===== src/rtl/onehot_encoder_stream.sv =====
// onehot_encoder_stream: 8-to-3 one-hot encoder on valid/ready streams with a small output FIFO,
// a per-word error flag and a saturating error counter.
module onehot_encoder_stream #(
  parameter int DEPTH = 2,
  parameter int CNT_W = 8
) (
  input  logic             clk,
  input  logic             rst,
  input  logic             in_valid,
  output logic             in_ready,
  input  logic [7:0]       d,
  output logic             out_valid,
  input  logic             out_ready,
  output logic [2:0]       a,
  output logic             out_err,
  output logic [CNT_W-1:0] err_cnt,
  input  logic             clr_cnt
);
  localparam int AW = $clog2(DEPTH);
  typedef struct packed {
    logic [2:0] a;
    logic       err;
  } ent_t;
  ent_t             mem_q [DEPTH];
  ent_t             head, hold_q, hold_d;
  logic [AW:0]      cnt_q, cnt_d;
  logic [AW-1:0]    wp_q, wp_d, rp_q, rp_d;
  logic [CNT_W-1:0] ec_q, ec_d;
  logic [2:0]       enc_a;
  logic             enc_err, push, pop;
  always_comb begin
    enc_a = 3'd0;
    for (int i = 0; i < 8; i++) enc_a = d[i] ? 3'(i) : enc_a;
    enc_err = (d == 8'd0) || |(d & (d - 8'd1));
  end
  assign in_ready  = !rst && (cnt_q != (AW+1)'(DEPTH));
  assign out_valid = cnt_q != '0;
  assign push      = in_valid && in_ready;
  assign pop       = out_valid && out_ready;
  assign head      = mem_q[rp_q];
  // hold_q keeps the last head so a/out_err stay put once the buffer drains
  assign a         = out_valid ? head.a : hold_q.a;
  assign out_err   = out_valid ? head.err : hold_q.err;
  assign err_cnt   = ec_q;
  always_comb begin
    cnt_d  = cnt_q + (AW+1)'(push) - (AW+1)'(pop);
    wp_d   = wp_q + AW'(push);
    rp_d   = rp_q + AW'(pop);
    hold_d = out_valid ? head : hold_q;
    ec_d   = clr_cnt ? '0 : (push && enc_err && ec_q != '1) ? ec_q + 1'b1 : ec_q;
  end
  always_ff @(posedge clk) begin
    if (rst) begin
      cnt_q  <= '0;
      wp_q   <= '0;
      rp_q   <= '0;
      ec_q   <= '0;
      hold_q <= '0;
      for (int i = 0; i < DEPTH; i++) mem_q[i] <= '0;
    end else begin
      cnt_q  <= cnt_d;
      wp_q   <= wp_d;
      rp_q   <= rp_d;
      ec_q   <= ec_d;
      hold_q <= hold_d;
      if (push) mem_q[wp_q] <= '{a: enc_a, err: enc_err};
    end
  end
endmodule

===== config.mk =====
export PLATFORM = ihp-sg13g2
export DESIGN_NAME = onehot_encoder_stream
export DESIGN_NICKNAME = d
export VERILOG_FILES = /design/src/rtl/onehot_encoder_stream.sv
export SDC_FILE = /design/constraint.sdc
export NUM_CORES = 1
export LEC_CHECK = 0
export BUFFER_PORTS_ARGS = -buffer_cell sg13g2_buf_1
export CORE_AREA = 18 18 84 87
export DETAILED_ROUTE_END_ITERATION = 16
export DIE_AREA = 0 0 102 105
export PLACE_DENSITY = 0.87
export SYNTH_ARGS = -nofsm -noshare
export SYNTH_HDL_FRONTEND = slang
export SYNTH_SLANG_ARGS = --single-unit

===== constraint.sdc =====
create_clock -name clk -period 3.1 [get_ports clk]
set_clock_uncertainty 0.15 [all_clocks]
set_input_delay 0 -clock clk [delete_from_list [all_inputs] [get_ports clk]]
set_output_delay 0 -clock clk [all_outputs]
set_load 0.005 [all_outputs]

===== ihp-sg13g2_excerpts/config.mk =====
# Excerpt of ihp-sg13g2/config.mk
# The design's config.mk overrides what is set with ?=.
export DONT_USE_CELLS += \
sg13g2_lgcp_1 \
sg13g2_sighold \
sg13g2_slgcp_1 \
sg13g2_dfrbp_2
export MIN_ROUTING_LAYER    ?= Metal2
export MAX_ROUTING_LAYER    ?= Metal5

===== ihp-sg13g2_excerpts/tech.lef =====
# Excerpt of ihp-sg13g2/lef/sg13g2_tech.lef
LAYER Metal1
  TYPE ROUTING ;
  DIRECTION HORIZONTAL ;
  PITCH 0.42 ;
  WIDTH 0.16 ;
END Metal1
LAYER Metal2
  TYPE ROUTING ;
  DIRECTION VERTICAL ;
  PITCH 0.48 ;
  WIDTH 0.20 ;
END Metal2
LAYER Metal3
  TYPE ROUTING ;
  DIRECTION HORIZONTAL ;
  PITCH 0.42 ;
  WIDTH 0.20 ;
END Metal3
LAYER Metal4
  TYPE ROUTING ;
  DIRECTION VERTICAL ;
  PITCH 0.48 ;
  WIDTH 0.20 ;
END Metal4
LAYER Metal5
  TYPE ROUTING ;
  DIRECTION HORIZONTAL ;
  PITCH 0.42 ;
  WIDTH 0.20 ;
END Metal5
# Excerpt of ihp-sg13g2/lef/sg13g2_stdcell.lef
SITE CoreSite
  CLASS CORE ;
  SIZE 0.48 BY 3.78 ;
END CoreSite

===== ihp-sg13g2_excerpts/setRC.tcl =====
# Excerpt of ihp-sg13g2/setRC.tcl
# Resistance in kohm and capacitance in pF, per um of wire. Final timing uses extracted values instead.
set_layer_rc -layer Metal2 -resistance 2.53519E-03 -capacitance 1.69121E-04
set_layer_rc -layer Metal3 -resistance 1.54329E-03 -capacitance 1.82832E-04
set_layer_rc -layer Metal4 -resistance 6.31424E-04 -capacitance 1.66454E-04
set_layer_rc -layer Metal5 -resistance 6.84051E-04 -capacitance 8.57431E-05
set_wire_rc -signal -resistance 2.07259E-03 -capacitance 1.73072E-04
set_wire_rc -clock -resistance 2.48603E-03 -capacitance 1.44812E-04

===== ihp-sg13g2_excerpts/cells.lib =====
/* Excerpt of the cell library that the flow read, with its values unchanged. Cells: for some kinds
   of gate, the type with the most total area after synthesis (run 1). Some cells of the worst setup
   path after layout (run 1) are included. Some of that path's arcs have their delay table, in full.
   Of an arc's conditions, only those that set its delay on the path are kept. Further tables are
   examples, with their first few index points only. Everything else is left out. */
/* ihp-sg13g2/lib/sg13g2_stdcell_typ_1p20V_25C.lib */
library (sg13g2_stdcell_typ_1p20V_25C) {
  delay_model : table_lookup;
  capacitive_load_unit (1,pf);
  leakage_power_unit : "1pW";
  time_unit : "1ns";
  voltage_unit : "1V";
  input_threshold_pct_fall : 50;
  input_threshold_pct_rise : 50;
  nom_temperature : 25;
  nom_voltage : 1.2;
  output_threshold_pct_fall : 50;
  output_threshold_pct_rise : 50;
  slew_lower_threshold_pct_fall : 20;
  slew_lower_threshold_pct_rise : 20;
  slew_upper_threshold_pct_fall : 80;
  slew_upper_threshold_pct_rise : 80;
  operating_conditions (sg13g2_stdcell_typ_1p20V_25C) {
    process : 1;
    temperature : 25;
    voltage : 1.2;
  }
  power_lut_template (POWER_7x7ds1) {
    variable_1 : input_transition_time;
    variable_2 : total_output_net_capacitance;
  }
  lu_table_template (TIMING_DELAY_7x7ds1) {
    variable_1 : input_net_transition;
    variable_2 : total_output_net_capacitance;
  }
  power_lut_template (passive_POWER_7x1ds1) {
    variable_1 : input_transition_time;
  }
  cell (sg13g2_dfrbpq_1) {
    area : 48.9888;
    cell_leakage_power : 510.516;
    pin (Q) {
      direction : "output";
      function : "IQ";
    }
    pin (CLK) {
      direction : "input";
      capacitance : 0.00276968;
      rise_capacitance : 0.00296935;
      fall_capacitance : 0.00253673;
      internal_power () {
        rise_power (passive_POWER_7x1ds1) {
          index_1 ("0.0186, 0.0966");
          values ( \
            "0.0110468, 0.0106605" \
          );
        }
      }
    }
    pin (D) {
      direction : "input";
      capacitance : 0.00141962;
      rise_capacitance : 0.00140953;
      fall_capacitance : 0.00142972;
    }
    pin (RESET_B) {
      direction : "input";
      capacitance : 0.00508666;
      rise_capacitance : 0.00509659;
      fall_capacitance : 0.00507838;
    }
    ff (IQ,IQN) {
      clear : "RESET_B'";
      clocked_on : "CLK";
      next_state : "D";
    }
  }
  cell (sg13g2_dlygate4sd3_1) {
    area : 16.3296;
    pin (X) {
      direction : "output";
      function : "A";
      timing () {
        related_pin : "A";
        timing_sense : positive_unate;
        timing_type : combinational;
        cell_fall (TIMING_DELAY_7x7ds1) {
          index_1 ("0.0186, 0.0966, 0.174, 0.3294, 0.6408, 1.263, 2.5074");
          index_2 ("0.001, 0.0234, 0.039, 0.0648, 0.108, 0.18, 0.3");
          values ( \
            "0.35893, 0.437052, 0.476526, 0.536837, 0.634141, 0.794506, 1.061", \
            "0.402075, 0.480173, 0.51913, 0.579847, 0.677245, 0.837373, 1.10383", \
            "0.438218, 0.516379, 0.555918, 0.616099, 0.71346, 0.873871, 1.14025", \
            "0.499116, 0.577275, 0.61644, 0.677031, 0.774362, 0.93469, 1.20117", \
            "0.593103, 0.671387, 0.710501, 0.770994, 0.868489, 1.02876, 1.29527", \
            "0.727564, 0.805561, 0.84478, 0.905353, 1.00285, 1.16316, 1.42966", \
            "0.90967, 0.988401, 1.02775, 1.08858, 1.18601, 1.34632, 1.61288" \
          );
        }
      }
    }
    pin (A) {
      direction : "input";
      capacitance : 0.00150175;
      rise_capacitance : 0.00148316;
      fall_capacitance : 0.00152035;
    }
  }
  cell (sg13g2_mux2_1) {
    area : 18.144;
    cell_leakage_power : 246.339;
    pin (X) {
      direction : "output";
      function : "(!S*A0)+(S*A1)";
      internal_power () {
        related_pin : "S";
        rise_power (POWER_7x7ds1) {
          index_1 ("0.0186, 0.0966");
          index_2 ("0.001, 0.0234");
          values ( \
            "0.00907677, 0.00945737", \
            "0.00898543, 0.00934673" \
          );
        }
      }
    }
    pin (A0) {
      direction : "input";
      capacitance : 0.00278055;
      rise_capacitance : 0.00282301;
      fall_capacitance : 0.00273808;
    }
    pin (A1) {
      direction : "input";
      capacitance : 0.00288461;
      rise_capacitance : 0.0029269;
      fall_capacitance : 0.00284232;
    }
    pin (S) {
      direction : "input";
      capacitance : 0.00505031;
      rise_capacitance : 0.00509659;
      fall_capacitance : 0.00500403;
    }
  }
  cell (sg13g2_nor2_1) {
    area : 7.2576;
    cell_leakage_power : 82.9235;
    pin (Y) {
      direction : "output";
      function : "!(A+B)";
    }
    pin (A) {
      direction : "input";
      capacitance : 0.00304068;
      rise_capacitance : 0.00301218;
      fall_capacitance : 0.00306918;
    }
    pin (B) {
      direction : "input";
      capacitance : 0.00291906;
      rise_capacitance : 0.00299277;
      fall_capacitance : 0.00284534;
    }
  }
  cell (sg13g2_o21ai_1) {
    area : 9.072;
    pin (Y) {
      direction : "output";
      function : "!((A1+A2)*B1)";
      timing () {
        related_pin : "A2";
        timing_sense : negative_unate;
        timing_type : combinational;
        cell_rise (TIMING_DELAY_7x7ds1) {
          index_1 ("0.0186, 0.0966, 0.174, 0.3294, 0.6408, 1.263, 2.5074");
          index_2 ("0.001, 0.0234, 0.039, 0.0648, 0.108, 0.18, 0.3");
          values ( \
            "0.0584838, 0.216364, 0.323736, 0.501108, 0.797254, 1.29094, 2.11355", \
            "0.0878974, 0.251992, 0.359716, 0.537206, 0.834034, 1.32767, 2.1505", \
            "0.108542, 0.286795, 0.394957, 0.572486, 0.869307, 1.3633, 2.186", \
            "0.138326, 0.351492, 0.466028, 0.646014, 0.942668, 1.43697, 2.25916", \
            "0.182284, 0.454787, 0.590403, 0.787454, 1.09313, 1.58775, 2.4096", \
            "0.246029, 0.602823, 0.773941, 1.01491, 1.36082, 1.8818, 2.7062", \
            "0.341258, 0.812032, 1.03885, 1.34698, 1.78162, 2.39048, 3.28783" \
          );
        }
      }
    }
    pin (A1) {
      direction : "input";
      capacitance : 0.00337155;
      rise_capacitance : 0.00346418;
      fall_capacitance : 0.00327892;
    }
    pin (A2) {
      direction : "input";
      capacitance : 0.0033406;
      rise_capacitance : 0.00352754;
      fall_capacitance : 0.00315366;
    }
    pin (B1) {
      direction : "input";
      capacitance : 0.00320963;
      rise_capacitance : 0.00329962;
      fall_capacitance : 0.00311964;
    }
  }
  cell (sg13g2_xor2_1) {
    area : 14.5152;
    pin (X) {
      direction : "output";
      function : "(A^B)";
      timing () {
        related_pin : "B";
        timing_sense : positive_unate;
        timing_type : combinational;
        when : "!A";
        cell_fall (TIMING_DELAY_7x7ds1) {
          index_1 ("0.0186, 0.0966, 0.174, 0.3294, 0.6408, 1.263, 2.5074");
          index_2 ("0.001, 0.0234, 0.039, 0.0648, 0.108, 0.18, 0.3");
          values ( \
            "0.0809645, 0.141876, 0.177067, 0.234528, 0.330408, 0.490294, 0.756544", \
            "0.112178, 0.174534, 0.210026, 0.267472, 0.363279, 0.522967, 0.78912", \
            "0.133433, 0.197358, 0.233275, 0.290774, 0.386687, 0.546587, 0.812502", \
            "0.163567, 0.230612, 0.266597, 0.324382, 0.420676, 0.5805, 0.846538", \
            "0.203263, 0.277128, 0.313833, 0.37142, 0.467291, 0.6271, 0.893498", \
            "0.253888, 0.337879, 0.376417, 0.43392, 0.530161, 0.689753, 0.955462", \
            "0.313236, 0.417072, 0.460775, 0.52154, 0.618794, 0.779204, 1.04564" \
          );
        }
      }
    }
    pin (A) {
      direction : "input";
      capacitance : 0.00574527;
      rise_capacitance : 0.00581365;
      fall_capacitance : 0.00567688;
    }
    pin (B) {
      direction : "input";
      capacitance : 0.00513561;
      rise_capacitance : 0.00521677;
      fall_capacitance : 0.00505445;
    }
  }
}

# --- After elaboration in Yosys (flattened, before gate mapping) ---
# Memories as Yosys holds them, arrays and structs flattened. A register that Yosys moved wholly into a read port is not among the register bits.
# Cells that the tools add are included.
op_classes:
  addsub: 6
  n_mul: 0
  div_mod_pow: 0
  magnitude_cmp: 0
  n_eq_ne: 2
  shifts: 0
  muxes: 18
  n_bitwise: 1
  reduce_logical: 12
op_table:
  columns: ["operator", "count"]
  rows:
  - ["$mux W3", 5]
  - ["$mux W1", 10]
  - ["$add A8 B1 Y8 const B", 1]
  - ["$and A8 B8 Y8", 1]
  - ["$logic_not A8 Y1", 1]
  - ["$ne A8 B8 Y1 const B", 1]
  - ["$reduce_or A8 Y1", 1]
  - ["$sub A8 B1 Y8 const B", 1]
  - ["$logic_and A1 B1 Y1", 5]
  - ["$mux W2", 2]
  - ["$mux W4", 1]
  - ["$reduce_or A4 Y1", 1]
  - ["$add A1 B1 Y1", 2]
  - ["$add A2 B1 Y2", 1]
  - ["$ne A2 B2 Y1 const B", 1]
  - ["$reduce_bool A2 Y1", 1]
  - ["$reduce_or A2 Y1", 1]
  - ["$sub A2 B1 Y2", 1]
  - ["$logic_not A1 Y1", 1]
  - ["$logic_or A1 B1 Y1", 1]
totals:
  ff_bits: 16
  latchBits: 0
  mem_bits_rw: 8
  mem_bits_ro: 0
  input_bits: 13
  mem_count: 1
memory_table:
  columns: ["name", "depth", "width", "read_ports", "rd_ports_with_merged_regs", "write_ports", "line", "text"]
  rows:
  - ["mem_q", 2, 4, 1, 1, 2, "24", "ent_t mem_q [DEPTH];"]

# --- Logic depth before layout (Yosys ltp) ---
# Gate-level depths: netlist (run 1).
logic_depth:
  word_depth: 8
  mapped_depth: 7
  ltp_nobuf: 6

# --- Least setup slack after synthesis (run 1) ---
# Ideal clock, no wire load.
synth_path:
  path_type: "register -> register"
  start: "reg ec_q[0] (netlist: err_cnt[0])"
  end: "reg ec_q[1] (netlist: err_cnt[1])"
  setup_time_ns: 0.122
  arrival_time_ns: 0.938
  t_required_ns: 2.828
  path_slack_ns: 1.890
  path_stages_with_launch: 8
  n_path_buf: 1
  period_less_slack_ns: 1.210
  cell_sequence: "dfrbpq_1 > and4_1 > nand2_1 > o21ai_1 > a221oi_1 > buf_2 > nand2_1 > mux2_1"
synth_between:
  elab_chain_cells: 2
synth_rtl:
  columns: ["element", "line", "text"]
  rows:
  - ["from (decl)", "28", "logic [CNT_W-1:0] ec_q, ec_d;"]
  - ["from (signal assigned)", "57", "ec_q <= '0;"]
  - ["from (signal assigned)", "64", "ec_q <= ec_d;"]
  - ["branches (longest 2 deep; another with $add A8 B1 Y8)", null, null]
# Several ways; the timed one is not identified.
# A chain may end at the register's enable or synchronous reset.

# --- Final worst setup path (run 1) ---
layout_path:
  start: "in d[6]"
  end: "reg ec_q[1] (netlist: err_cnt[1])"
layout_between:
  elab_chain_cells: 6
layout_rtl:
  columns: ["element", "line", "text"]
  rows:
  - ["from (decl)", "11", "input logic [7:0] d,"]
  - ["$sub A8 B1 Y8", "34", "enc_err = (d == 8'd0) || |(d & (d - 8'd1));"]
  - ["$and A8 B8 Y8", "34", null]
  - ["$reduce_or A8 Y1", "34", null]
  - ["$logic_or A1 B1 Y1 *", "34", null]
  - ["$logic_and A1 B1 Y1 * (2 in a row)", "50", "ec_d = clr_cnt ? '0 : (push && enc_err && ec_q != '1) ? ec_q + 1'b1 : ec_q;"]
# Mark *: on every way between the ends. The rest lies on a longest branch, timed or not.

# --- Cells and area after synthesis (run 1), for the excerpt's cell types ---
synth_cells_by_type:
  columns: ["cell", "count", "total_area_um2"]
  rows:
  - ["dfrbpq_1", 24, 1175.7]
  - ["mux2_1", 13, 235.9]
  - ["nor2_1", 13, 94.3]
  - ["o21ai_1", 10, 90.7]
  - ["xor2_1", 2, 29.0]
  - ["types not in the excerpt (23)", 85, 792.9]
  - ["total", 147, 2418.6]

# --- Slew, load and delay along the final worst setup path (run 1) ---
# Extracted parasitics: loads include the wires, and delays are computed at the effective capacitance, not at the whole load.
layout_path_start:
  path_type: "input -> register"
  port_arrival_ns: 0.0000
layout_arcs:
  columns: ["cell", "arc", "edges", "wire_delay_in_ns", "in_slew_ns", "load_pF", "cell_delay_ns"]
  rows:
  - ["dlygate4sd3_1", "A->X", "fall->fall", 0.0000, 0.0001, 0.0030, 0.3557]
  - ["buf_1", "A->X", "fall->fall", 0.0000, 0.0370, 0.0248, 0.1191]
  - ["xor2_1", "B->X", "fall->fall", 0.0002, 0.0831, 0.0058, 0.1199]
  - ["o21ai_1", "A2->Y", "fall->rise", 0.0001, 0.0670, 0.0057, 0.1108]
  - ["o21ai_1", "A2->Y", "rise->fall", 0.0001, 0.0957, 0.0096, 0.1029]
  - ["a221oi_1", "B1->Y", "fall->rise", 0.0001, 0.0759, 0.0354, 0.4238]
  - ["nand2_1", "B->Y", "rise->fall", 0.0006, 0.4899, 0.0056, 0.1423]
  - ["mux2_1", "S->X", "fall->rise", 0.0000, 0.1002, 0.0050, 0.1622]
layout_capture:
  arrival_time_ns: 1.5379
  t_required_ns: 3.0468
  path_slack_ns: 1.5089

==> metrics.cfg, run 1 <==
[placement]
dpl-instance-area_um2=2760
dp_hpwl_um=3390
io_buffers=26
finalWeightedCongestion=0.464

[yosys]
yosysSeqAreaShare_pct=48.6
ys_warn_count=1
synth_area_um2=2420
synth_common_cells=dfrbpq_1 (24), mux2_1 (13), nor2_1 (13)
ys_seq_elements=24
yosysMostFrequentCell=dfrbpq_1
ys_top_cells_by_area=dfrbpq_1 (49%), mux2_1 (9.8%), nor2_1 (3.9%), and2_1 (3.8%), o21ai_1 (3.8%)
yosysTopAreaCellShare_pct=48.6
syn_inst=147
ys_types=28
ys.flop_type=dfrbpq_1
avgSynthCellArea_um2=16.5
synth.largest_area_cell=dfrbpq_1

[setup_path]
cp.depth=8
crit_type=primary input to flip-flop
reg2reg_depth=6
cp_slowest_cell=a221oi_1
crit_buf_inv=2
critPathMaxFanout=8
arrival_ns=1.54
max_stage_delay_ns=0.42
cp.required_ns=3.05
crit_chain=dlygate4sd3_1 > buf_1 > xor2_1 > o21ai_1 > o21ai_1 > a221oi_1 > nand2_1 > mux2_1
start_kind=primary input
cpLargestDelayFamily=compound AO/OA/AOI/OAI gates
crit_top_cell=o21ai_1
critPathCaptureType=flip-flop

[power_and_ir_drop]
p_sw_share_pct=17.2
power_frac_comb_pct=10.9
internal_power_mw=0.500
peakVddDrop_uv=855
power_density_nw_per_um2=206
power_frac_seq_pct=72.7
netSwitchingPower_mw=0.104
clock_power_share_pct=16.4
leakage_nw=106
p_total_mw=0.604

[floorplan]
coreArea_um2=4470
rows=18
die_area_um2=10700
floorplan.die.height_um=105
initial_utilization_pct=54.1
die_w_um=102
io_pins=27
n_tap_cell=0

[final_layout]
ff_latch_area_um2=1180
multiInputGateArea_um2=1150
final_layout_size_suffix_gt1_share_pct=3.38
antenna_cells=0
fin_area_um2=2930
finalNetCount=222
syn_to_final_growth_pct=21.3
fillers=243

[sta]
worst_pin_slew_ns=0.490
max_freq_mhz=628
hold_slack_ns=0.0301
maxSlewHeadroom_pct=80.5
rsz0062_at_grt=no
slew_violations=0
timing.final.crit_share_pct=51.3
setup_viol=0
fanout_violations=0
hold_viol=0
setup_tns_ns=0
fin_crit_ns=1.59

[cts]
numCtsBuffers=5
cts_buffer_depth=2
cts_tree=done
insertion_delay_ns=0.21
clock_sinks=24
clk_pin_slew_ns=0.07
cts_setup_buffers=0
h-tree-depth=2
root_buffer=buf_2
cts_resized=0
ctsHoldBuffers=8

[routing]
wire_per_inst_um=21.0
firstDrtPassIters=4
via_per_inst=5.77
first_iter_violations=83
drtAntennaViolNets=0
vias=1194
drt-total-wl_um=4350
drcViolationCount=0

[run_status]
status=complete, no violations

[global_routing]
grt_max_degree=9
grt_overflow_total=0
grt.total_usage_pct=6.18
grt_pass1_wl_um=7090
antenna_found_initial=0
first_global_vias=1156

[job]
drv_cap=0

[worst_hold_path]
min_path_cells=4
hold_path_class=primary input to flip-flop

## worst min-delay path, delay by kind of cell
kind | cells | cell delay [ns]
and+or+nand+nor | 2 | 0.20
buffers and inverters | 1 | 0.09
AOI/OAI and AO/OA | 1 | 0.07
## power groups by stage
stage / clock [mW] / combinational [mW] / sequential [mW]
3_3_place_gp: 0 / 0.0565 / 0.447
5_1_grt: 0.113 / 0.0737 / 0.439
4_1_cts: 0.101 / 0.0652 / 0.440
3_5_place_dp: 0 / 0.0590 / 0.448
2_1_floorplan: 0 / 0.0415 / 0.446
6_report: 0.0988 / 0.0659 / 0.439
## worst paths after layout
path          startpoint     endpoint  slack, ns
max                 d[6]   err_cnt[1]       1.51
min             in_valid         wp_q       0.03
max reg2reg     cnt_q[1]   err_cnt[1]       1.62
min reg2reg  mem_q[0][3]  mem_q[0][3]       0.17
## kinds of logic after synthesis
kind of cell	share of synthesized area, %
mux	11.4
flops	48.6
xor+xnor	1.80
compound gates	11.5
other cells	0.300
buf+inv	3.45
simple gates	23.0
## through the flow
| stage | instances | util [%] | setup WS [ns] |
|---|---|---|---|
| floorplan | 170 | - | 1.89 |
| global placement | 194 | 61.6 | 1.72 |
| detailed placement | 194 | 61.6 | 1.64 |
| CTS | 207 | 65.6 | 1.54 |
| global route | 207 | 65.6 | 1.42 |
| finish | 207 | 65.6 | 1.51 |
## cell type report
class | count | area share (%)
Clock buffer | 5 | 1.55
Timing Repair Buffer | 35 | 11.1
Inverter | 11 | 2.04
Multi-Input combinational cell | 108 | 39.3
Tie cell | 24 | 5.94
Sequential cell | 24 | 40.1
## metal layers
metal   global-route usage [%]  wire length, um  vias up
Metal1                       -                -      626
Metal2                    18.6             2490      519
Metal3                    7.88             1580       49
Metal4                       0              281        0
Metal5                       0                0        -
## placed cells by master, fill, tap and decap left out, types with 2 or more instances in the layout
cell / n
nand4_1: 2
mux2_1: 13
mux2_2: 2
o21ai_1: 10
a21oi_1: 9
nor3_1: 5
buf_2: 5
nor2_1: 13
dlygate4sd3_1: 8
a21o_1: 4
xor2_1: 2
nand2_1: 10
inv_1: 11
and2_1: 10
dfrbpq_1: 24
tiehi: 24
nor4_1: 2
buf_1: 27
nand3_1: 7
a221oi_1: 3
nor2b_1: 8
## state kept, by name (all words and copies together) (netlist names)
name     count
hold_q       4
rp_q         1
cnt_q        2
mem_q        8
wp_q         1
err_cnt      8
No activity file was read; power rests on OpenSTA's default activity.
==> run 2: changes to the inputs <==
--- a/config.mk
+++ b/config.mk
@@ -6,10 +6,10 @@
 export NUM_CORES = 1
 export LEC_CHECK = 0
 export BUFFER_PORTS_ARGS = -buffer_cell sg13g2_buf_1
-export CORE_AREA = 18 18 84 87
+export CORE_AREA = 18 18 86 89
 export DETAILED_ROUTE_END_ITERATION = 16
-export DIE_AREA = 0 0 102 105
-export PLACE_DENSITY = 0.87
+export DIE_AREA = 0 0 104 107
+export PLACE_DENSITY = 0.83
 export SYNTH_ARGS = -nofsm -noshare
 export SYNTH_HDL_FRONTEND = slang
 export SYNTH_SLANG_ARGS = --single-unit
==> constraint.sdc (replaced) <==
create_clock -name clk -period 1.7 [get_ports clk]
set_clock_uncertainty 0.15 [all_clocks]
set_input_delay 0 -clock clk [delete_from_list [all_inputs] [get_ports clk]]
set_output_delay 0 -clock clk [all_outputs]
set_load 0.005 [all_outputs]
==> metrics.cfg, run 2 (synthesis gave the netlist of run 1 again) <==
[run_status]
status=complete, no violations  ; unchanged

[sta]
fin_crit_ns=1.55
fanout_violations=0  ; unchanged
setup_tns_ns=0  ; unchanged
slew_violations=0  ; unchanged
setup_viol=0  ; unchanged
fin_ws_ns=0.152  ; was 1.51 ns
max_freq_mhz=646
rsz0062_at_grt=no  ; unchanged
maxSlewHeadroom_pct=86.0  ; was 80.5%
worst_pin_slew_ns=0.352  ; was 0.490 ns
hold_viol=0  ; unchanged
timing.final.crit_share_pct=91.1

[global_routing]
grt_pass1_wl_um=7230  ; was 7090 um
first_global_vias=1158  ; was 1156
antenna_found_initial=0  ; unchanged
grt_overflow_total=0  ; unchanged
grt.total_usage_pct=6.07  ; was 6.18%
grt_max_degree=9  ; unchanged

[floorplan]
io_pins=27  ; unchanged
floorplan.die.height_um=107  ; was 105 um
n_tap_cell=0  ; unchanged
rows=18  ; unchanged
coreArea_um2=4600  ; was 4470 um^2
initial_utilization_pct=52.5  ; was 54.1%
die_w_um=104  ; was 102 um
die_area_um2=11100  ; was 10700 um^2

[cts]
clock_sinks=24  ; unchanged
root_buffer=buf_2  ; unchanged
cts_buffer_depth=2  ; unchanged
clk_pin_slew_ns=0.07  ; about the same
h-tree-depth=2  ; unchanged
cts_tree=done  ; unchanged
numCtsBuffers=5  ; unchanged
cts_resized=0  ; unchanged
insertion_delay_ns=0.20  ; was 0.21 ns

[final_layout]
fin_area_um2=2990  ; was 2930 um^2
multiInputGateArea_um2=1150  ; unchanged
finalNetCount=226  ; was 222
antenna_cells=0  ; unchanged
layout_commonest_cell=buf_1  ; unchanged
final_cell_mix=buf_1 (27), dfrbpq_1 (24), tiehi (24), nor2_1 (13), mux2_1 (13)  ; unchanged
fillers=233  ; was 243
final_layout_size_suffix_gt1_share_pct=3.79  ; was 3.38%
syn_to_final_growth_pct=23.7  ; was 21.3%
ff_latch_area_um2=1180  ; unchanged

[power_and_ir_drop]
p_sw_share_pct=17.0  ; was 17.2%
power_frac_seq_pct=72.6  ; was 72.7%
netSwitchingPower_mw=0.188  ; was 0.104 mW
power_density_nw_per_um2=369  ; was 206 nW/um^2
power_frac_comb_pct=11.4  ; was 10.9%
internal_power_mw=0.916  ; was 0.500 mW
clock_power_share_pct=16.0  ; was 16.4%
peakVddDrop_uv=1780  ; was 855 uV
leakage_nw=115  ; was 106 nW

[setup_path]
critPathCaptureType=flip-flop  ; unchanged
r2r_start=cnt_q[1]  ; unchanged
arrival_ns=1.46  ; was 1.54 ns
cp_slowest_cell=dlygate4sd3_1  ; was a221oi_1
crit_buf_inv=2  ; unchanged
crit_type=primary input to flip-flop  ; unchanged
crit_chain=dlygate4sd3_1 > buf_1 > xor2_1 > o21ai_1 > o21ai_1 > a22oi_1 > nand3_1 > a221oi_1  ; was dlygate4sd3_1 > buf_1 > xor2_1 > o21ai_1 > o21ai_1 > a221oi_1 > nand2_1 > mux2_1
critical_path.startpoint=d[6]  ; unchanged
cp.required_ns=1.62  ; was 3.05 ns
timing.reg2reg.setup_slack_ns=0.19  ; was 1.62 ns
max_stage_delay_ns=0.36  ; was 0.42 ns
crit_top_cell=o21ai_1  ; unchanged
cpLargestDelayFamily=compound AO/OA/AOI/OAI gates  ; unchanged
critPathMaxFanout=7  ; was 8
start_kind=primary input  ; unchanged

[placement]
finalWeightedCongestion=0.510  ; was 0.464
post-place-ws_ns=0.212  ; was 1.64 ns
dp_hpwl_um=3570  ; was 3390 um
io_buffers=26  ; unchanged
dpl-instance-area_um2=2760  ; unchanged

[routing]
drt-total-wl_um=4530  ; was 4350 um
firstDrtPassIters=4  ; unchanged
drtAntennaViolNets=0  ; unchanged
first_iter_violations=69  ; was 83
vias=1190  ; was 1194
drcViolationCount=0  ; unchanged
via_per_inst=5.64  ; was 5.77
wire_per_inst_um=21.5  ; was 21.0 um

[worst_hold_path]
holdCritStartpoint=d[4]  ; was in_valid
hold_path_class=primary input to flip-flop  ; unchanged

[job]
drv_cap=0  ; unchanged

-- run 2: cell types whose count changed in the layout (fill, tap and decap cells not counted), sizes merged --
cell / change
dlygate4sd3: +3
buf: +1
-- run 2: what timing repair did --
action	in CTS	in global routing
setup buffers	0	1
endpoints found under the hold margin	14	0
hold buffers	11	0
setup endpoints to repair	0	3
-- run 2: per-stage QoR --
| step | utilization [%] | power, mW | hold slack (ns) | instances |
|---|---|---|---|---|
| finish | 65.0 | 1.10 | 0.0163 | 211 |
| global route | 65.0 | 1.15 | 0.0335 | 211 |
| CTS | 64.8 | 1.11 | 0.00121 | 210 |
| detailed placement | 59.9 | 0.926 | 0.0642 | 194 |
| global placement | 59.9 | 0.920 | 0.0564 | 194 |
| floorplan | - | 0.889 | -0.117 | 170 |
-- run 2: path summary, 6_finish.rpt --
path              cells past startpoint     endpoint
setup reg to reg                      5         wp_q
hold / removal                        3  mem_q[1][3]
hold reg to reg                       2  mem_q[0][3]
setup / recovery                      8   err_cnt[6]
-- run 2: tightest hold or removal path: stages --
cell	delay (ns)
buf_1	0.12
nor4_1	0.09
o21ai_1	0.10
-- run 2: power groups by stage --
stage | clock (mW) | sequential (mW) | combinational [mW]
4_1_cts | 0.183 | 0.802 | 0.125
6_report | 0.177 | 0.802 | 0.126
2_1_floorplan | 0 | 0.813 | 0.0757
5_1_grt | 0.204 | 0.802 | 0.139
3_3_place_gp | 0 | 0.816 | 0.104
3_5_place_dp | 0 | 0.817 | 0.109
-- run 2: cell type report --
type,instances,share of cell area [%]
clock buffers,5,1.52
inverters,11,2.00
multi-input cells,108,38.5
flip-flops and latches,24,39.3
tie cells,24,5.82
repair buffers,39,12.9
-- run 2: metal layers --
metal	vias to the layer above	track usage, %	routed length (um)
Metal3	26	7.98	1740
Metal1	631	-	-
Metal4	0	0	132
Metal5	-	0	0
Metal2	533	17.8	2650
==> run 3: changes to the inputs <==
--- a/config.mk
+++ b/config.mk
@@ -6,10 +6,13 @@
 export NUM_CORES = 1
 export LEC_CHECK = 0
 export BUFFER_PORTS_ARGS = -buffer_cell sg13g2_buf_1
-export CORE_AREA = 18 18 86 89
+export CELL_PAD_IN_SITES_DETAIL_PLACEMENT = 1
+export CELL_PAD_IN_SITES_GLOBAL_PLACEMENT = 1
+export CORE_AREA = 18 18 82 110
 export DETAILED_ROUTE_END_ITERATION = 16
-export DIE_AREA = 0 0 104 107
-export PLACE_DENSITY = 0.83
+export DIE_AREA = 0 0 100 128
+export PLACE_DENSITY = 0.84
+export RECOVER_POWER = 25
 export SYNTH_ARGS = -nofsm -noshare
 export SYNTH_HDL_FRONTEND = slang
 export SYNTH_SLANG_ARGS = --single-unit
==> metrics.cfg, run 3 (synthesis gave the netlist of run 1 again) <==
[run_status]
status=complete, no violations  ; unchanged

[final_layout]
final_util_pct=50.9  ; was 65.0%
final_cell_mix=buf_1 (27), dfrbpq_1 (24), tiehi (24), nor2_1 (13), mux2_1 (13)  ; unchanged
syn_to_final_growth_pct=21.1  ; was 23.7%
layout_commonest_cell=buf_1  ; unchanged
antenna_cells=0  ; unchanged
finalNetCount=220  ; was 226
final_layout_size_suffix_gt1_share_pct=3.41  ; was 3.79%

[floorplan]
n_tap_cell=0  ; unchanged
io_pins=27  ; unchanged
initial_utilization_pct=42.1  ; was 52.5%
floorplan.die.height_um=128  ; was 107 um
coreArea_um2=5750  ; was 4600 um^2
die_w_um=100  ; was 104 um
die_area_um2=12800  ; was 11100 um^2
rows=24  ; was 18

[worst_hold_path]
hold_path_class=primary input to flip-flop  ; unchanged

[job]
drv_cap=0  ; unchanged

[cts]
h-tree-depth=2  ; unchanged
cts_tree=done  ; unchanged
cts_buffer_depth=2  ; unchanged
insertion_delay_ns=0.19  ; was 0.20 ns
cts_setup_buffers=0  ; unchanged
root_buffer=buf_4  ; was buf_2
numCtsBuffers=5  ; unchanged
clock_sinks=24  ; unchanged
clk_pin_slew_ns=0.04  ; was 0.07 ns

[routing]
wire_per_inst_um=22.6  ; was 21.5 um
dr_wl_metal4_um=90  ; was 132 um
drt-total-wl_um=4640  ; was 4530 um
firstDrtPassIters=4  ; unchanged
drcViolationCount=0  ; unchanged
via_per_inst=5.52  ; was 5.64
first_iter_violations=75  ; was 69
drtAntennaViolNets=0  ; unchanged
metal3_wirelength_um=1530  ; was 1740 um
vias=1132  ; was 1190
wl_metal2_um=3030  ; was 2650 um

[placement]
io_buffers=26  ; unchanged
finalWeightedCongestion=0.472  ; was 0.510
post-place-ws_ns=0.227  ; was 0.212 ns
dp_hpwl_um=3800  ; was 3570 um

[setup_path]
r2r_end=err_cnt[2]  ; was wp_q
cp_slowest_cell=dlygate4sd3_1  ; unchanged
cpLargestDelayFamily=compound AO/OA/AOI/OAI gates  ; unchanged
critPathMaxFanout=8  ; was 7
critPathCaptureType=flip-flop  ; unchanged
max_stage_delay_ns=0.37  ; was 0.36 ns
cp.required_ns=1.62  ; about the same
endpoint=err_cnt[2]  ; was err_cnt[6]
crit_chain=dlygate4sd3_1 > buf_1 > nor3_1 > o21ai_1 > a221oi_1 > a21o_1 > a21oi_1  ; was dlygate4sd3_1 > buf_1 > xor2_1 > o21ai_1 > o21ai_1 > a22oi_1 > nand3_1 > a221oi_1
timing.reg2reg.setup_slack_ns=0.22  ; was 0.19 ns
critical_path.startpoint=rst  ; was d[6]
arrival_ns=1.44  ; was 1.46 ns
start_kind=primary input  ; unchanged
crit_type=primary input to flip-flop  ; unchanged
r2r_start=cnt_q[1]  ; unchanged
reg2reg_depth=6  ; was 5
crit_buf_inv=2  ; unchanged
cp.depth=7  ; was 8

[sta]
hold_viol=0  ; unchanged
fin_crit_ns=1.52  ; was 1.55 ns
slew_violations=0  ; unchanged
fanout_violations=0  ; unchanged
maxSlewHeadroom_pct=79.7  ; was 86.0%
setup_tns_ns=0  ; unchanged
timing.final.crit_share_pct=89.5  ; was 91.1%
max_freq_mhz=657  ; was 646 MHz
setup_viol=0  ; unchanged
rsz0062_at_grt=no  ; unchanged
worst_pin_slew_ns=0.510  ; was 0.352 ns
fin_ws_ns=0.179  ; was 0.152 ns

[global_routing]
antenna_found_initial=0  ; unchanged
grt.total_usage_pct=5.61  ; was 6.07%
grt_max_degree=9  ; unchanged
grt_pass1_wl_um=7570  ; was 7230 um
first_global_vias=1181  ; was 1158
grt_overflow_total=0  ; unchanged

[power_and_ir_drop]
peakVddDrop_uv=2160  ; was 1780 uV
power_density_nw_per_um2=394  ; was 369 nW/um^2
leakage_nw=166  ; was 115 nW

[run 3: cell count changes in the layout (fill, tap and decap cells not counted), sizes merged]
cell / delta
buf: -1
dlygate4sd3: -5
[run 3: power breakdown]
| part | internal (mW) | total, mW | switching [mW] |
|---|---|---|---|
| sequential | 0.796 | 0.808 | 0.0117 |
| clock | 0.108 | 0.226 | 0.117 |
| combinational | 0.0607 | 0.119 | 0.0585 |
[run 3: through the flow]
stage | hold slack [ns] | power (mW) | cell area, um^2 | instances
2_1_floorplan | -0.117 | 0.889 | 2590 | 170
3_3_place_gp | 0.0589 | 0.920 | 2760 | 194
3_5_place_dp | 0.0629 | 0.927 | 2760 | 194
4_1_cts | 0.00644 | 1.16 | 2930 | 205
5_1_grt | 0.0260 | 1.20 | 2930 | 205
6_report | 0.00604 | 1.15 | 2930 | 205
[run 3: layout make-up]
cell class	count	area (um^2)
fillers	407	2820
multi-input cells	108	1150
clock buffers	5	72.6
tie cells	24	174
inverters	11	59.9
flip-flops and latches	24	1180
repair buffers	33	294
[run 3: worst min path at each step]
stage	start	to	slack, ns	depth (start not counted)
2_1_floorplan	rst	in_ready	-0.12	1
3_3_place_gp	clr_cnt	err_cnt[5]	0.06	3
3_5_place_dp	clr_cnt	err_cnt[5]	0.06	3
4_1_cts	d[7]	mem_q[1][3]	0.006	3
5_1_grt	d[7]	mem_q[1][1]	0.03	4
6_report	d[7]	mem_q[1][3]	0.006	3
[run 3: tightest hold or removal path, stage by stage]
cell and delay [ns]:
buf_1 0.11, nor4_1 0.08, o21ai_1 0.09
[run 3: routing by layer]
metal   part of all wire [%]  vias up  global-route usage, %
Metal1                     -      621                      -
Metal2                    65      492                   16.7
Metal3                    33       19                   6.83
Metal4                   1.9        0                      0
Metal5                     0        -                      0
[run 3: timing repair]
action / 4_1_cts / 5_1_grt
gates resized for setup: 0 / 0
hold buffers: 6 / 0
hold endpoints to repair: 12 / 0
